--- src/rtl/cpu_fetch_sequencer_pkg.sv ---
// Shared CPU front-end definitions: instruction width, PC-select codes,
// sequencer state encodings and the halt opcode.
package cpu_fetch_sequencer_pkg;

    localparam int INSTR_W = 16;

    localparam logic [INSTR_W-1:0] CPU_HALT_OPC = 16'hFFFF;

    typedef enum logic [1:0] {
        PS_HOLD = 2'b00,
        PS_INC  = 2'b01,
        PS_BR   = 2'b10,
        PS_JMP  = 2'b11
    } ps_e;

    localparam logic [1:0] ST_FETCH = 2'd0;
    localparam logic [1:0] ST_EX0   = 2'd1;
    localparam logic [1:0] ST_EX1   = 2'd2;
    localparam logic [1:0] ST_HALT  = 2'd3;

endpackage

--- src/rtl/cpu_fetch_sequencer_if.sv ---
// Instruction-memory request/ready fetch port.
interface cpu_fetch_sequencer_if #(
    parameter int PC_W = 16
);
    import cpu_fetch_sequencer_pkg::*;

    logic               imem_req;
    logic [PC_W-1:0]    imem_addr;
    logic               imem_rdy;
    logic [INSTR_W-1:0] imem_data;

    modport master (
        output imem_req,
        output imem_addr,
        input  imem_rdy,
        input  imem_data
    );

    modport slave (
        input  imem_req,
        input  imem_addr,
        output imem_rdy,
        output imem_data
    );

endinterface

--- src/rtl/cpu_fetch_sequencer_pc_unit.sv ---
// Program counter register with hold/increment/relative-branch/jump next-PC mux.
module cpu_pc_unit
    import cpu_fetch_sequencer_pkg::*;
#(
    parameter int              PC_W     = 16,
    parameter logic [PC_W-1:0] RESET_PC = '0
) (
    input  logic               clk,
    input  logic               rst,
    input  logic               load,
    input  logic [1:0]         ps,
    input  logic [7:0]         br_off,
    input  logic [INSTR_W-1:0] ra_data,
    output logic [PC_W-1:0]    pc
);

    logic [PC_W-1:0] pc_next;
    logic [PC_W-1:0] br_ext;

    assign br_ext = {{(PC_W-8){br_off[7]}}, br_off};

    // All arithmetic is modulo 2^PC_W; carries out are dropped on purpose.
    always_comb begin
        pc_next = pc;
        case (ps_e'(ps))
            PS_HOLD: pc_next = pc;
            PS_INC:  pc_next = pc + {{(PC_W-1){1'b0}}, 1'b1};
            PS_BR:   pc_next = pc + br_ext;
            PS_JMP:  pc_next = ra_data[PC_W-1:0];
            default: pc_next = pc;
        endcase
    end

    always_ff @(posedge clk or posedge rst) begin
        if (rst) begin
            pc <= RESET_PC;
        end else if (load) begin
            pc <= pc_next;
        end
    end

endmodule

--- src/rtl/cpu_fetch_sequencer.sv ---
// CPU front end: fetches instructions into IR and sequences FETCH/EX0/EX1/HALT.
//   state    | meaning
//   ST_FETCH | imem_req held with imem_addr=pc until imem_rdy loads ir
//   ST_EX0   | first execute cycle, pc updated per ps
//   ST_EX1   | second execute cycle (ns=1 in EX0), pc updated per ps
//   ST_HALT  | halt opcode or illegal ns=1 in EX1; only rst leaves
module cpu_fetch_sequencer
    import cpu_fetch_sequencer_pkg::*;
#(
    parameter int                 PC_W     = 16,
    parameter logic [PC_W-1:0]    RESET_PC = '0,
    parameter logic [INSTR_W-1:0] HALT_OPC = CPU_HALT_OPC
) (
    input  logic               clk,
    input  logic               rst,
    cpu_fetch_sequencer_if.master imem,
    input  logic [1:0]         ps,
    input  logic               ns,
    input  logic [INSTR_W-1:0] ra_data,
    output logic [INSTR_W-1:0] ir,
    output logic               state,
    output logic [PC_W-1:0]    pc,
    output logic               halted,
    output logic               illegal
);

    logic [1:0] st;
    logic [1:0] st_next;
    logic       fetch_done;
    logic       pc_load;

    assign fetch_done = (st == ST_FETCH) && imem.imem_rdy;
    assign pc_load    = (st == ST_EX0) || (st == ST_EX1);

    always_comb begin
        st_next = st;
        case (st)
            ST_FETCH: if (imem.imem_rdy)
                          st_next = (imem.imem_data == HALT_OPC) ? ST_HALT : ST_EX0;
            ST_EX0:   st_next = ns ? ST_EX1 : ST_FETCH;
            ST_EX1:   st_next = ns ? ST_HALT : ST_FETCH;
            ST_HALT:  st_next = ST_HALT;
            default:  st_next = ST_FETCH;
        endcase
    end

    // state is registered from st_next so it is valid in the first EX1 cycle.
    always_ff @(posedge clk or posedge rst) begin
        if (rst) begin
            st      <= ST_FETCH;
            state   <= 1'b0;
            ir      <= '0;
            illegal <= 1'b0;
        end else begin
            st    <= st_next;
            state <= (st_next == ST_EX1);
            if (fetch_done) begin
                ir <= imem.imem_data;
            end
            if ((st == ST_EX1) && ns) begin
                illegal <= 1'b1;
            end
        end
    end

    assign imem.imem_req  = (st == ST_FETCH) && !rst;
    assign imem.imem_addr = pc;
    assign halted         = (st == ST_HALT);

    cpu_pc_unit #(
        .PC_W     (PC_W),
        .RESET_PC (RESET_PC)
    ) u_pc_unit (
        .clk     (clk),
        .rst     (rst),
        .load    (pc_load),
        .ps      (ps),
        .br_off  (ir[7:0]),
        .ra_data (ra_data),
        .pc      (pc)
    );

endmodule
--- src/flat_wrapper.sv ---
// flat-port wrapper written by rule: the top's interface ports become plain ports
module cpu_fetch_sequencer_flat import cpu_fetch_sequencer_pkg::*;
#(
    parameter int                 PC_W     = 16,
    parameter logic [PC_W-1:0]    RESET_PC = '0,
    parameter logic [INSTR_W-1:0] HALT_OPC = CPU_HALT_OPC
)
  (clk, rst, ps, ns, ra_data, ir, state, pc, halted, illegal, imem_imem_req, imem_imem_addr, imem_imem_rdy, imem_imem_data);
  cpu_fetch_sequencer_if #(.PC_W(PC_W)) imem_i ();
  input  logic clk;
  input  logic rst;
  input  logic [1:0] ps;
  input  logic ns;
  input  logic [INSTR_W-1:0] ra_data;
  output logic [INSTR_W-1:0] ir;
  output logic state;
  output logic [PC_W-1:0] pc;
  output logic halted;
  output logic illegal;
  output wire logic [$bits(imem_i.imem_req)-1:0] imem_imem_req;
  output wire logic [$bits(imem_i.imem_addr)-1:0] imem_imem_addr;
  input wire logic [$bits(imem_i.imem_rdy)-1:0] imem_imem_rdy;
  input wire logic [$bits(imem_i.imem_data)-1:0] imem_imem_data;
  assign imem_imem_req = imem_i.imem_req;
  assign imem_imem_addr = imem_i.imem_addr;
  assign imem_i.imem_rdy = imem_imem_rdy;
  assign imem_i.imem_data = imem_imem_data;
  cpu_fetch_sequencer #(.PC_W(PC_W), .RESET_PC(RESET_PC), .HALT_OPC(HALT_OPC)) u_core (.clk(clk), .rst(rst), .imem(imem_i), .ps(ps), .ns(ns), .ra_data(ra_data), .ir(ir), .state(state), .pc(pc), .halted(halted), .illegal(illegal));
endmodule
--- config.mk ---
export PLATFORM = ihp-sg13g2
export DESIGN_NAME = cpu_fetch_sequencer_flat
export DESIGN_NICKNAME = d
export VERILOG_FILES = /design/src/rtl/cpu_fetch_sequencer_pkg.sv /design/src/rtl/cpu_fetch_sequencer_if.sv /design/src/rtl/cpu_fetch_sequencer_pc_unit.sv /design/src/rtl/cpu_fetch_sequencer.sv /design/src/flat_wrapper.sv
export SDC_FILE = /design/constraint.sdc
export NUM_CORES = 1
export LEC_CHECK = 0
export BUFFER_PORTS_ARGS = -buffer_cell sg13g2_buf_2
export CAP_MARGIN = 20
export CORE_MARGIN = 22
export CORE_UTILIZATION = 50
export CTS_BUF_LIST = sg13g2_buf_8 sg13g2_buf_16
export CTS_CLUSTER_SIZE = 4
export DETAILED_ROUTE_END_ITERATION = 12
export MAX_ROUTING_LAYER = Metal4
export PLACE_DENSITY = 0.76
export SYNTH_ARGS = -nofsm -noshare
export SYNTH_HDL_FRONTEND = slang
export SYNTH_SLANG_ARGS = --single-unit
--- constraint.sdc ---
create_clock -name clk -period 3.9 [get_ports clk]
set_input_delay 0.39 -clock clk [delete_from_list [all_inputs] [get_ports clk]]
set_output_delay 0.39 -clock clk [all_outputs]
set_load 0.02 [all_outputs]
After elaboration in Yosys (flattened, before gate mapping)
Cells that the tools add are included.

Logic and storage cells: 30. Bits in registers: 36.

Bitwise gates (word level): 1. Multiplexer cells: 6. Reductions and logical operators: 8. Equal/unequal tests: 8. $add $sub $neg: 2.

Operators with widths (number): one-hot mux 16 bit (3 select lines) (1); adder 16 x 1 -> 16 bit, second input constant (1); adder 16 bit (1); equality test 16 bit, second input constant (1); equality test 2 bit, second input constant (5); 2-to-1 mux 2 bit (4); one-hot mux 2 bit (4 select lines) (1); equality test 2 x 1 -> 1 bit, second input constant (2); zero test 2 bit (2); logical AND 1 bit (3); AND reduction 2 bit (1); zero test 1 bit (1); logical OR 1 bit (1); NOT 1 bit (1).

Longest topological paths before layout
Gate-level depths: netlist of the first run.

Depth after elaboration: 5. Gate-level depth with buffers: 11.

By module
From an unflattened synthesis of the first run, not the netlist that was laid out.

Cell total of the unflattened synthesis: 355. Area total of the unflattened synthesis: 5027.1 um^2.

By module, submodules not included: cpu_pc_unit (cells an instance 279, area an instance 3385.1 um^2, times used 1, seq. area each 783.8 um^2); cpu_fetch_sequencer (cells an instance 76, area an instance 1642.0 um^2, times used 1, seq. area each 979.8 um^2).

Worst setup path after synthesis of the first run
No wires, ideal clock.

Path type: input -> register. Start point: in ps[1]. End point: reg u_core.u_pc_unit.pc[12]. Slack: 1.989 ns. Cell stages on the path: 11. Path buffers: 2. Data required time: 3.765 ns. Data arrival time: 1.776 ns. Library setup time: 0.135 ns. Path through: buf_8 nor2b_2 a221oi_1 o21ai_1 a221oi_1 or3_1 a21o_1 buf_4 mux2_1 and4_1 nor4_2.

Longest elaborated chain between the ends: 3.

RTL lines: start: declaration (RTL line flat_wrapper.sv:12) `input logic [1:0] ps;`; parallel branches: the longest is 3 deep, another holds one-hot mux 16 bit (3 select lines); end signal: assignment (RTL line cpu_fetch_sequencer_pc_unit.sv:38) `pc <= pc_next;`; end: declaration (RTL line cpu_fetch_sequencer_pc_unit.sv:14) `output logic [PC_W-1:0] pc`.

Several ways; the timed one is not identified. A chain may end at the register's enable or synchronous reset.

Worst setup path after layout of the first run
Start point: in ps[0]. End point: reg u_core.u_pc_unit.pc[12].

The elaborated chain is that of the path after synthesis.

==> results of run 1 <==
==> area by class of cell <==
cell class / count / area (um^2)
Clock inverter: 4 / 21.77
Inverter: 12 / 65.32
Clock buffer: 9 / 212.3
Sequential cell: 36 / 1764
Fill cell: 513 / 3467
Multi-Input combinational cell: 233 / 2448
Timing Repair Buffer: 116 / 1003
==> synth_stat cells, types with 6 or more instances <==
cell type,n
xnor2_1,7
nor2_1,23
dfrbpq_1,36
mux2_1,23
nor3_1,15
o21ai_1,29
nand3_1,18
nand4_1,6
and2_1,6
nand2b_1,6
nand2_1,34
a21oi_1,12
inv_1,12
a21o_1,10
buf_1,29
a22oi_1,13
==> flip-flops by register name (all words and copies together) (netlist names) <==
register             count
u_core.illegal           1
u_core.u_pc_unit.pc     16
u_core.state             1
u_core.ir               16
u_core.st                2
==> critical path: cells and delay by family <==
family                 cells  cell delay [ns]
AND/OR/NAND/NOR            4             0.49
AO/OA/AOI/OAI              4             0.85
buffers and inverters      2             0.23
multiplexers               1             0.21
==> how the worst max path moves through the flow <==
stage,from,depth (start not counted),to
floorplan,ps[1],11,u_core.u_pc_unit.pc[12]$_DFFE_PP0P_
global placement,ps[0],11,u_core.u_pc_unit.pc[12]$_DFFE_PP0P_
detailed placement,ps[0],11,u_core.u_pc_unit.pc[12]$_DFFE_PP0P_
CTS,ps[0],11,u_core.u_pc_unit.pc[12]$_DFFE_PP0P_
global route,ps[0],11,u_core.u_pc_unit.pc[12]$_DFFE_PP0P_
finish,ps[0],11,u_core.u_pc_unit.pc[12]$_DFFE_PP0P_
==> kinds of logic (layout without fill, tap and decap cells) <==
family | after synthesis | count (layout) | synth area share
flip-flops | 36 | 36 | 0.3890
multiplexers | 23 | 23 | 0.09205
AO/OA/AOI/OAI | 67 | 67 | 0.1508
buffers and inverters | 44 | 141 | 0.07124
XOR/XNOR | 11 | 11 | 0.03522
AND/OR/NAND/NOR | 132 | 132 | 0.2617
==> per-stage QoR <==
step	cell area, um^2	util	setup slack, ns	total power [mW]	instances
finish	5514	0.6139	1.753	2.213	410
global route	5514	0.6139	1.635	2.364	410
CTS	5514	0.6139	1.788	2.235	410
detailed placement	5280	0.5879	1.609	1.952	397
global placement	5280	0.5879	1.684	1.918	397
floorplan	4534	-	1.989	1.627	313
==> report_power, final <==
group / internal, mW / switching, mW / total, mW
clock network: 0.172 / 0.105 / 0.278
logic: 0.457 / 0.603 / 1.06
registers: 0.745 / 0.130 / 0.875
total: 1.37 / 0.838 / 2.21
==> per-layer routing <==
metal / wire [um] / track usage / vias to the layer above
Metal2: 5275 / 0.1765 / 1045
Metal1: - / - / 1310
Metal3: 4480 / 0.1146 / 49
Metal5: 0 / - / -
Metal4: 323 / 0.002428 / 0
==> cells in the final DEF (no fill, tap or decap), drive strengths merged, types with 6 or more instances in the layout <==
cell | synthesis | final
dfrbpq | 36 | 36
xnor2 | 7 | 7
a21oi | 12 | 12
inv | 12 | 16
nand2b | 6 | 6
and2 | 6 | 6
a22oi | 13 | 13
nand2 | 34 | 34
nor2 | 24 | 24
nor3 | 15 | 15
buf | 32 | 125
mux2 | 23 | 23
o21ai | 29 | 29
nand3 | 18 | 18
a21o | 10 | 10
nand4 | 6 | 6
==> results.toml, run 1 <==
[global_route]
antenna_found_initial = 0
grt_pass1_vias = 2519
grt_pass1_wl_um = 15630
grt_max_degree = 9
grt_remaining_overflow = 0
track_usage = 0.09953

[synthesis]
syn_area_mm2 = 0.004534
yosys-top-cells-area = "dfrbpq_1 (39%), mux2_1 (9.2%), o21ai_1 (5.8%), nand2_1 (5.4%), buf_1 (4.6%)"
ys_seq_elements = 36
syn_avg_cell_area_um2 = 14.49
synth_cell_types = 32
synth_top_cell_by_area = "dfrbpq_1"
ys.flop_type = "dfrbpq_1"
yosys_warnings = 1
synth.top_cell.area_share = 0.3890
synth_nets = 351
syn-instance-count = 313
yosysSeqAreaShare = 0.3890

[place]
gp_congestion = 0.6946
io_buffers = 89
dp_hpwl_um = 8265

[clock_network]
clk_pin_slew_ns = 0.03
cts_htree_levels = 3
ctsResizeCount = 0
clockBufferDepth = 2
clk_latency_ns = 0.17
cts_setup_buffers = 0
cts_tree = "built"
numCtsBuffers = 9
clock-sinks = 36
hold_buffers = 0
root_buffer = "buf_8"

[sta]
setup_tns_ns = 0
grt_setup_unrepaired = "no"
slew_headroom = 0.8916
setup_viol = 0
drv_fanout = 0
period_share = 0.5505
timing.final.crit_period_ns = 2.147
clock_skew_ns = 0.004404
max_freq_mhz = 465.8
hold_slack_ns = 0.2786
drv_slew = 0
hold_viol_final = 0
tightest_slew_ns = 0.2719

[critical_path]
critPathArrivalTime_ns = 2.18
cp_slowest_stage_delay_ns = 0.26
rr_worst_depth = 10
path_cells = "buf_2, nor2b_2, buf_1, a221oi_1, o21ai_1, a221oi_1, or3_1, a21o_1, mux2_1, and4_1, nor4_2"
crit_top_cell = "a221oi_1"
critical_path_class = "input port to flip-flop"
slowest_stage = "a221oi_1"
r2r_start = "u_core.u_pc_unit.pc[3]$_DFFE_PP0P_"
end_kind = "flip-flop"
cp_data_required_time_ns = 3.94
start_kind = "input port"
path_max_fanout = 8
r2r_slack_ns = 1.85
r2r_end = "u_core.u_pc_unit.pc[12]$_DFFE_PP0P_"

[flow_run]
cap_viol_max_count = 0

[power_and_ir_drop]
p_per_area_mw_per_mm2 = 401.3
power_leakage_nw = 245.0
ir_drop_mv = 4.567

[floorplan]
die_h_um = 139.2
die_area_mm2 = 0.01938
fp.dieW_um = 139.2
ios = 90
coreArea_mm2 = 0.008981
n_tap_cell = 0
row_count = 25
start_util = 0.5048

[worst_hold_path]
hold_path_class = "flip-flop to flip-flop"
holdPathEnd = "u_core.illegal$_DFFE_PP0P_"
min_path_cells = 1
min-delay-start = "u_core.illegal$_DFFE_PP0P_"

[drt]
ant_nets = 0
drtIter0Drc = 191
drt-vias-per-instance = 5.863
drtPass1Iterations = 4
postRouteWirelength_um = 10080
wl_per_cell_um = 24.59
drc = 0
vias = 2404

[status]
status = "complete, no violations"

[final_layout]
nets = 446
drive_gt1_frac = 0.2463
area_growth_pct = 21.61
n_antenna_cell = 0
Note: power is estimated with default switching activity, not from simulation.
==> run 2: changes to the inputs <==
CORE_UTILIZATION = 48   (was 50)
PLACE_DENSITY = 0.77   (was 0.76)
clock period = 1.85 ns   (was 3.9 ns; I/O delays follow)
==> results.toml, run 2 (synthesized netlist as in run 1, its figures left out) <==
[status]
status = "complete, no violations"

[place]
io_buffers = 89
dp_cells = 409
place_ws_ns = -0.006018
gp_congestion = 0.6943
dp_hpwl_um = 8639

[floorplan]
die_h_um = 141.2
n_tap_cell = 0
row_count = 25
fp.dieW_um = 141.2
die_area_mm2 = 0.01993
coreArea_mm2 = 0.009163
start_util = 0.4949
ios = 90

[drt]
top_layer_used = "Metal4"
drtIter0Drc = 146
wl_metal2_um = 5508
drc = 0
vias = 2500
dr_wl_metal3_um = 4662
metal4WireLength_um = 375
postRouteWirelength_um = 10550
drtPass1Iterations = 4
wl_per_cell_um = 24.93
drt-vias-per-instance = 5.910
ant_nets = 0

[final_layout]
num-fill-cells = 506
nets = 459
n_antenna_cell = 0
reg_top3 = "u_core.ir: 16 flops, u_core.u_pc_unit.pc: 16 flops, u_core.st: 2 flops"
utilization = 0.6129
area_growth_pct = 23.85
layout_common_cells = "buf_2 (91), buf_1 (38), dfrbpq_1 (35)"
final_cells = 423
drive_gt1_frac = 0.2482
mostFrequentLayoutCell = "buf_2"

[critical_path]
critical_path_class = "flip-flop to flip-flop"
worst-path-buf-inv = 1
r2r_start = "u_core.ir[4]$_DFFE_PP0P_"
path_cells = "a22oi_1, nor2_2, o21ai_1, buf_2, nor3_1, or3_1, a21o_2, nor2b_1, mux2_1, nor4_1"
cp_slowest_stage_delay_ns = 0.24
cp_data_required_time_ns = 1.88
r2r_slack_ns = 0.16
slowest_stage = "dfrbpq_1"
critPathArrivalTime_ns = 1.73
end_kind = "flip-flop"
crit_start = "u_core.ir[4]$_DFFE_PP0P_"
start_kind = "flip-flop"
path_max_fanout = 7
path_delay_family = "compound AO/OA/AOI/OAI gates"

[clock_network]
root_buffer = "buf_8"
numCtsBuffers = 9
clk_latency_ns = 0.17
clockBufferDepth = 2
cts_htree_levels = 3
clock-sinks = 36
cts_tree = "built"
clk_pin_slew_ns = 0.03

[sta]
clock_skew_ns = 0.003612
setup_viol = 0
drv_slew = 0
period_share = 0.9159
hold_viol_final = 0
hold_slack_ns = 0.1963
tightest_slew_ns = 0.3327
max_freq_mhz = 590.1
setup_tns_ns = 0
timing.final.crit_period_ns = 1.694
drv_fanout = 0
grt_setup_unrepaired = "no"
setup_ws_ns = 0.1555
slew_headroom = 0.8673

[worst_hold_path]
hold_path_class = "input port to flip-flop"
min-delay-start = "ns"

[power_and_ir_drop]
p_per_area_mw_per_mm2 = 845.0
ir_drop_mv = 11.11
power_leakage_nw = 253.1

[global_route]
grt_pass1_wl_um = 16180
track_usage = 0.1021
grt_max_degree = 9
grt_remaining_overflow = 0
antenna_found_initial = 0
grt_pass1_vias = 2514

[flow_run]
cap_viol_max_count = 0
## run 2: changes by cell type in the layout (fill, tap and decap cells not counted), sizes merged
| cell | delta |
|---|---|
| buf | +13 |
## run 2: where the power goes
group | internal, mW | switching (mW) | total (mW)
Combinational | 1.01 | 1.33 | 2.34
Sequential | 1.57 | 0.250 | 1.82
Clock | 0.363 | 0.216 | 0.579
## run 2: metrics by stage
stage	power [mW]	area [um^2]
after floorplan	3.431	4534
after global placement	4.105	5369
after detailed placement	4.177	5369
after CTS	4.770	5603
after global routing	5.071	5616
final	4.745	5616
## run 2: path summary, 6_finish.rpt
kind,to,cells past startpoint
max reg2reg,u_core.u_pc_unit.pc[13]$_DFFE_PP0P_,10
max in group asynchronous,u_core.ir[7]$_DFFE_PP0P_,4
min,u_core.state$_DFF_PP0_,2
min in group asynchronous,u_core.st[1]$_DFF_PP0_,2
max,u_core.u_pc_unit.pc[13]$_DFFE_PP0P_,10
min reg2reg,u_core.illegal$_DFFE_PP0P_,1
## run 2: per-layer routing
metal,vias to the layer above,global-route usage
Metal4,0,0.0007123
Metal3,69,0.1134
Metal2,1097,0.1885
Metal1,1334,-
Metal5,-,-
## run 2: cell type report
type                            instances  area [um^2]  area share
Timing Repair Buffer                  129         1101      0.1961
Clock buffer                            9        212.3     0.03780
Clock inverter                          4        21.77    0.003877
Inverter                               12        65.32     0.01163
Sequential cell                        36         1765      0.3144
Multi-Input combinational cell        233         2449      0.4362
## run 2: worst register-to-register path, delay by kind of cell, from the launching register on
kind            cells  stage delay [ns]
compound gates      3             0.51
buf+inv             1             0.13
flops               1             0.24
mux                 1             0.17
simple gates        5             0.51
## run 2: timing repair
item                                    4_1_cts  5_1_grt
setup buffers                                 0        1
endpoints found under the setup margin        0        6
gates resized for setup                       0        3
hold buffers                                  0        0
==> run 3: changes to the inputs <==
CORE_MARGIN = not set   (was 22)
CORE_UTILIZATION = 49   (was 48)
SYNTH_HIERARCHICAL = 1   (was not set)
==> results.toml, run 3 <==
[critical_path]
cp_data_required_time_ns = 1.90
cp_slowest_stage_delay_ns = 0.27
worst-path-buf-inv = 1
start_kind = "flip-flop"
path_max_fanout = 5
path_cells = "a21o_2, nand4_1, nand3_1, a221oi_1, or3_1, a21oi_2, buf_4, or4_1, a21oi_1, nand3b_1"
slowest_stage = "a221oi_1"
path_delay_family = "simple AND/OR/NAND/NOR gates"
end_kind = "flip-flop"
critical_path_class = "flip-flop to flip-flop"
critPathArrivalTime_ns = 1.86

[sta]
drv_slew = 0
hold_slack_ns = 0.1869
slew_headroom = 0.9007
period_share = 0.9789
drv_fanout = 0
setup_ws_ns = 0.03913
grt_setup_unrepaired = "yes"
clock_skew_ns = 0.006688
setup_viol = 0
max_freq_mhz = 552.2
tightest_slew_ns = 0.2490
timing.final.crit_period_ns = 1.811
hold_viol_final = 0

[global_route]
track_usage = 0.1247
antenna_found_initial = 0
grt_max_degree = 9
grt_pass1_vias = 3061
grt_remaining_overflow = 0
grt_pass1_wl_um = 18980

[clock_network]
root_buffer = "buf_8"
clk_latency_ns = 0.17
clock-sinks = 36
hold_buffers = 0
cts_htree_levels = 3
cts_tree = "built"
clockBufferDepth = 2
numCtsBuffers = 9
clk_pin_slew_ns = 0.03

[synthesis]
ys.flop_type = "dfrbpq_1"
yosys-top-cells-area = "dfrbpq_1 (35%), o21ai_1 (6.9%), a21oi_1 (4.2%), nor2_1 (4.0%), mux2_1 (4.0%)"
syn-instance-count = 355
yosysSeqAreaShare = 0.3508
synth.top_cells.by_count = "o21ai_1 (38), dfrbpq_1 (36), nor2_1 (28)"
yosys_warnings = 5
synth_cell_types = 37
synth_most_common_cell = "o21ai_1"
synth_nets = 393
syn_avg_cell_area_um2 = 14.16
ys_seq_elements = 36
synth.top_cell.area_share = 0.3508
syn_area_mm2 = 0.005028
synth_top_cell_by_area = "dfrbpq_1"

[drt]
ant_nets = 0
vias = 3167
postRouteWirelength_um = 12240
drt-vias-per-instance = 6.450
drtIter0Drc = 231
drc = 0
drtPass1Iterations = 5
wl_per_cell_um = 24.93

[flow_run]
cap_viol_max_count = 0

[final_layout]
mostFrequentLayoutCell = "buf_2"
area_growth_pct = 24.86
nets = 524
layout_common_cells = "buf_2 (92), buf_1 (61), o21ai_1 (38)"
reg_top3 = "u_core/ir: 16 flops, u_core/u_pc_unit/pc: 16 flops, u_core/st: 2 flops"
n_antenna_cell = 0
drive_gt1_frac = 0.2587

[floorplan]
row_count = 26
n_tap_cell = 0
fp.dieW_um = 136.3
die_h_um = 136.3
die_area_mm2 = 0.01858
coreArea_mm2 = 0.009907
ios = 90
start_util = 0.5075

[place]
io_buffers = 89
gp_congestion = 0.6777
place_ws_ns = -0.01832
dp_hpwl_um = 9601

[power_and_ir_drop]
power.internal_mw = 3.183
ir_drop_mv = 10.80
power_switching_mw = 2.169
p_clk_frac = 0.113
seqPwrFrac = 0.350
combPwrFrac = 0.537
swShare = 0.4052
power_leakage_nw = 264.0
p_per_area_mw_per_mm2 = 852.5

[worst_hold_path]
hold_path_class = "input port to flip-flop"

[status]
status = "complete, no violations"
-- run 3: cell count changes after synthesis, sizes merged, moves of 3 or more --
| cell | change |
|---|---|
| or2 | +5 |
| nand4 | +12 |
| a21oi | +14 |
| or3 | +4 |
| buf | +4 |
| nand3b | +4 |
| a221oi | +4 |
| a22oi | +3 |
| xnor2 | -3 |
| nor2 | +5 |
| o21ai | +9 |
| mux2 | -6 |
| nand2 | -12 |
-- run 3: layout make-up --
class | count | area, um^2
clock buffer | 9 | 212.3
clock inverter | 7 | 38.10
fill | 527 | 3629
inverter | 14 | 76.20
multi-input combinational | 269 | 2840
sequential | 36 | 1773
timing repair buffer | 156 | 1339
-- run 3: metrics by stage --
step | std cells | total power, mW | util | instance area [um^2] | setup TNS (ns)
3_3_place_gp | 464 | 4.495 | 0.5960 | 5904 | 0
4_1_cts | 480 | 5.196 | 0.6212 | 6154 | 0
2_1_floorplan | 355 | 3.721 | - | 5030 | 0
6_report | 491 | 5.352 | 0.6337 | 6278 | 0
3_5_place_dp | 464 | 4.579 | 0.5960 | 5904 | -0.01832
5_1_grt | 491 | 5.706 | 0.6337 | 6278 | -0.1802
-- run 3: repair_timing --
item	4_1_cts	5_1_grt
setup endpoints to repair	0	10
gates resized for setup	0	9
setup buffers	0	11
-- run 3: cells by family (layout without fill, tap and decap cells) --
| group | Yosys count | in the layout | synth area share |
|---|---|---|---|
| mux | 17 | 17 | 0.06352 |
| simple gates | 151 | 151 | 0.2880 |
| flops | 36 | 36 | 0.3508 |
| compound gates | 95 | 95 | 0.1941 |
| buf+inv | 50 | 186 | 0.08626 |
| xor+xnor | 6 | 6 | 0.01732 |
-- run 3: path summary, 6_finish.rpt --
kind,slack (ns),to,startpoint,cells after the start
setup / recovery,0.04,u_core/u_pc_unit/pc[11]$_DFFE_PP0P_,u_core/u_pc_unit/pc[1]$_DFFE_PP0P_,10
hold / removal,0.19,u_core/state$_DFF_PP0_,ns,2
setup reg to reg,0.04,u_core/u_pc_unit/pc[11]$_DFFE_PP0P_,u_core/u_pc_unit/pc[1]$_DFFE_PP0P_,10
hold reg to reg,0.28,u_core/illegal$_DFFE_PP0P_,u_core/illegal$_DFFE_PP0P_,2
max in group asynchronous,1.21,u_core/ir[15]$_DFFE_PP0P_,rst,3
min in group asynchronous,0.29,u_core/u_pc_unit/pc[8]$_DFFE_PP0P_,rst,2
-- run 3: routing by layer --
layer	GRT usage	routed length (um)
Metal4	0.003310	701
Metal3	0.1458	5702
Metal2	0.2187	5837
Metal5	-	0
-- run 3: power by group through the flow --
| stage | sequential (mW) | combinational [mW] | clock (mW) |
|---|---|---|---|
| CTS | 1.87 | 2.72 | 0.612 |
| global route | 1.93 | 3.13 | 0.650 |
| detailed placement | 1.87 | 2.71 | 0 |
| global placement | 1.86 | 2.63 | 0 |
| finish | 1.87 | 2.87 | 0.603 |
| floorplan | 2.02 | 1.70 | 0 |
-- run 3: worst register-to-register path, stage by stage (launching register included) --
cell and delay (ns):
dfrbpq_2 0.20, a21o_2 0.16, nand4_1 0.07, nand3_1 0.20
a221oi_1 0.27, or3_1 0.19, a21oi_2 0.11, buf_4 0.10
or4_1 0.21, a21oi_1 0.08, nand3b_1 0.08
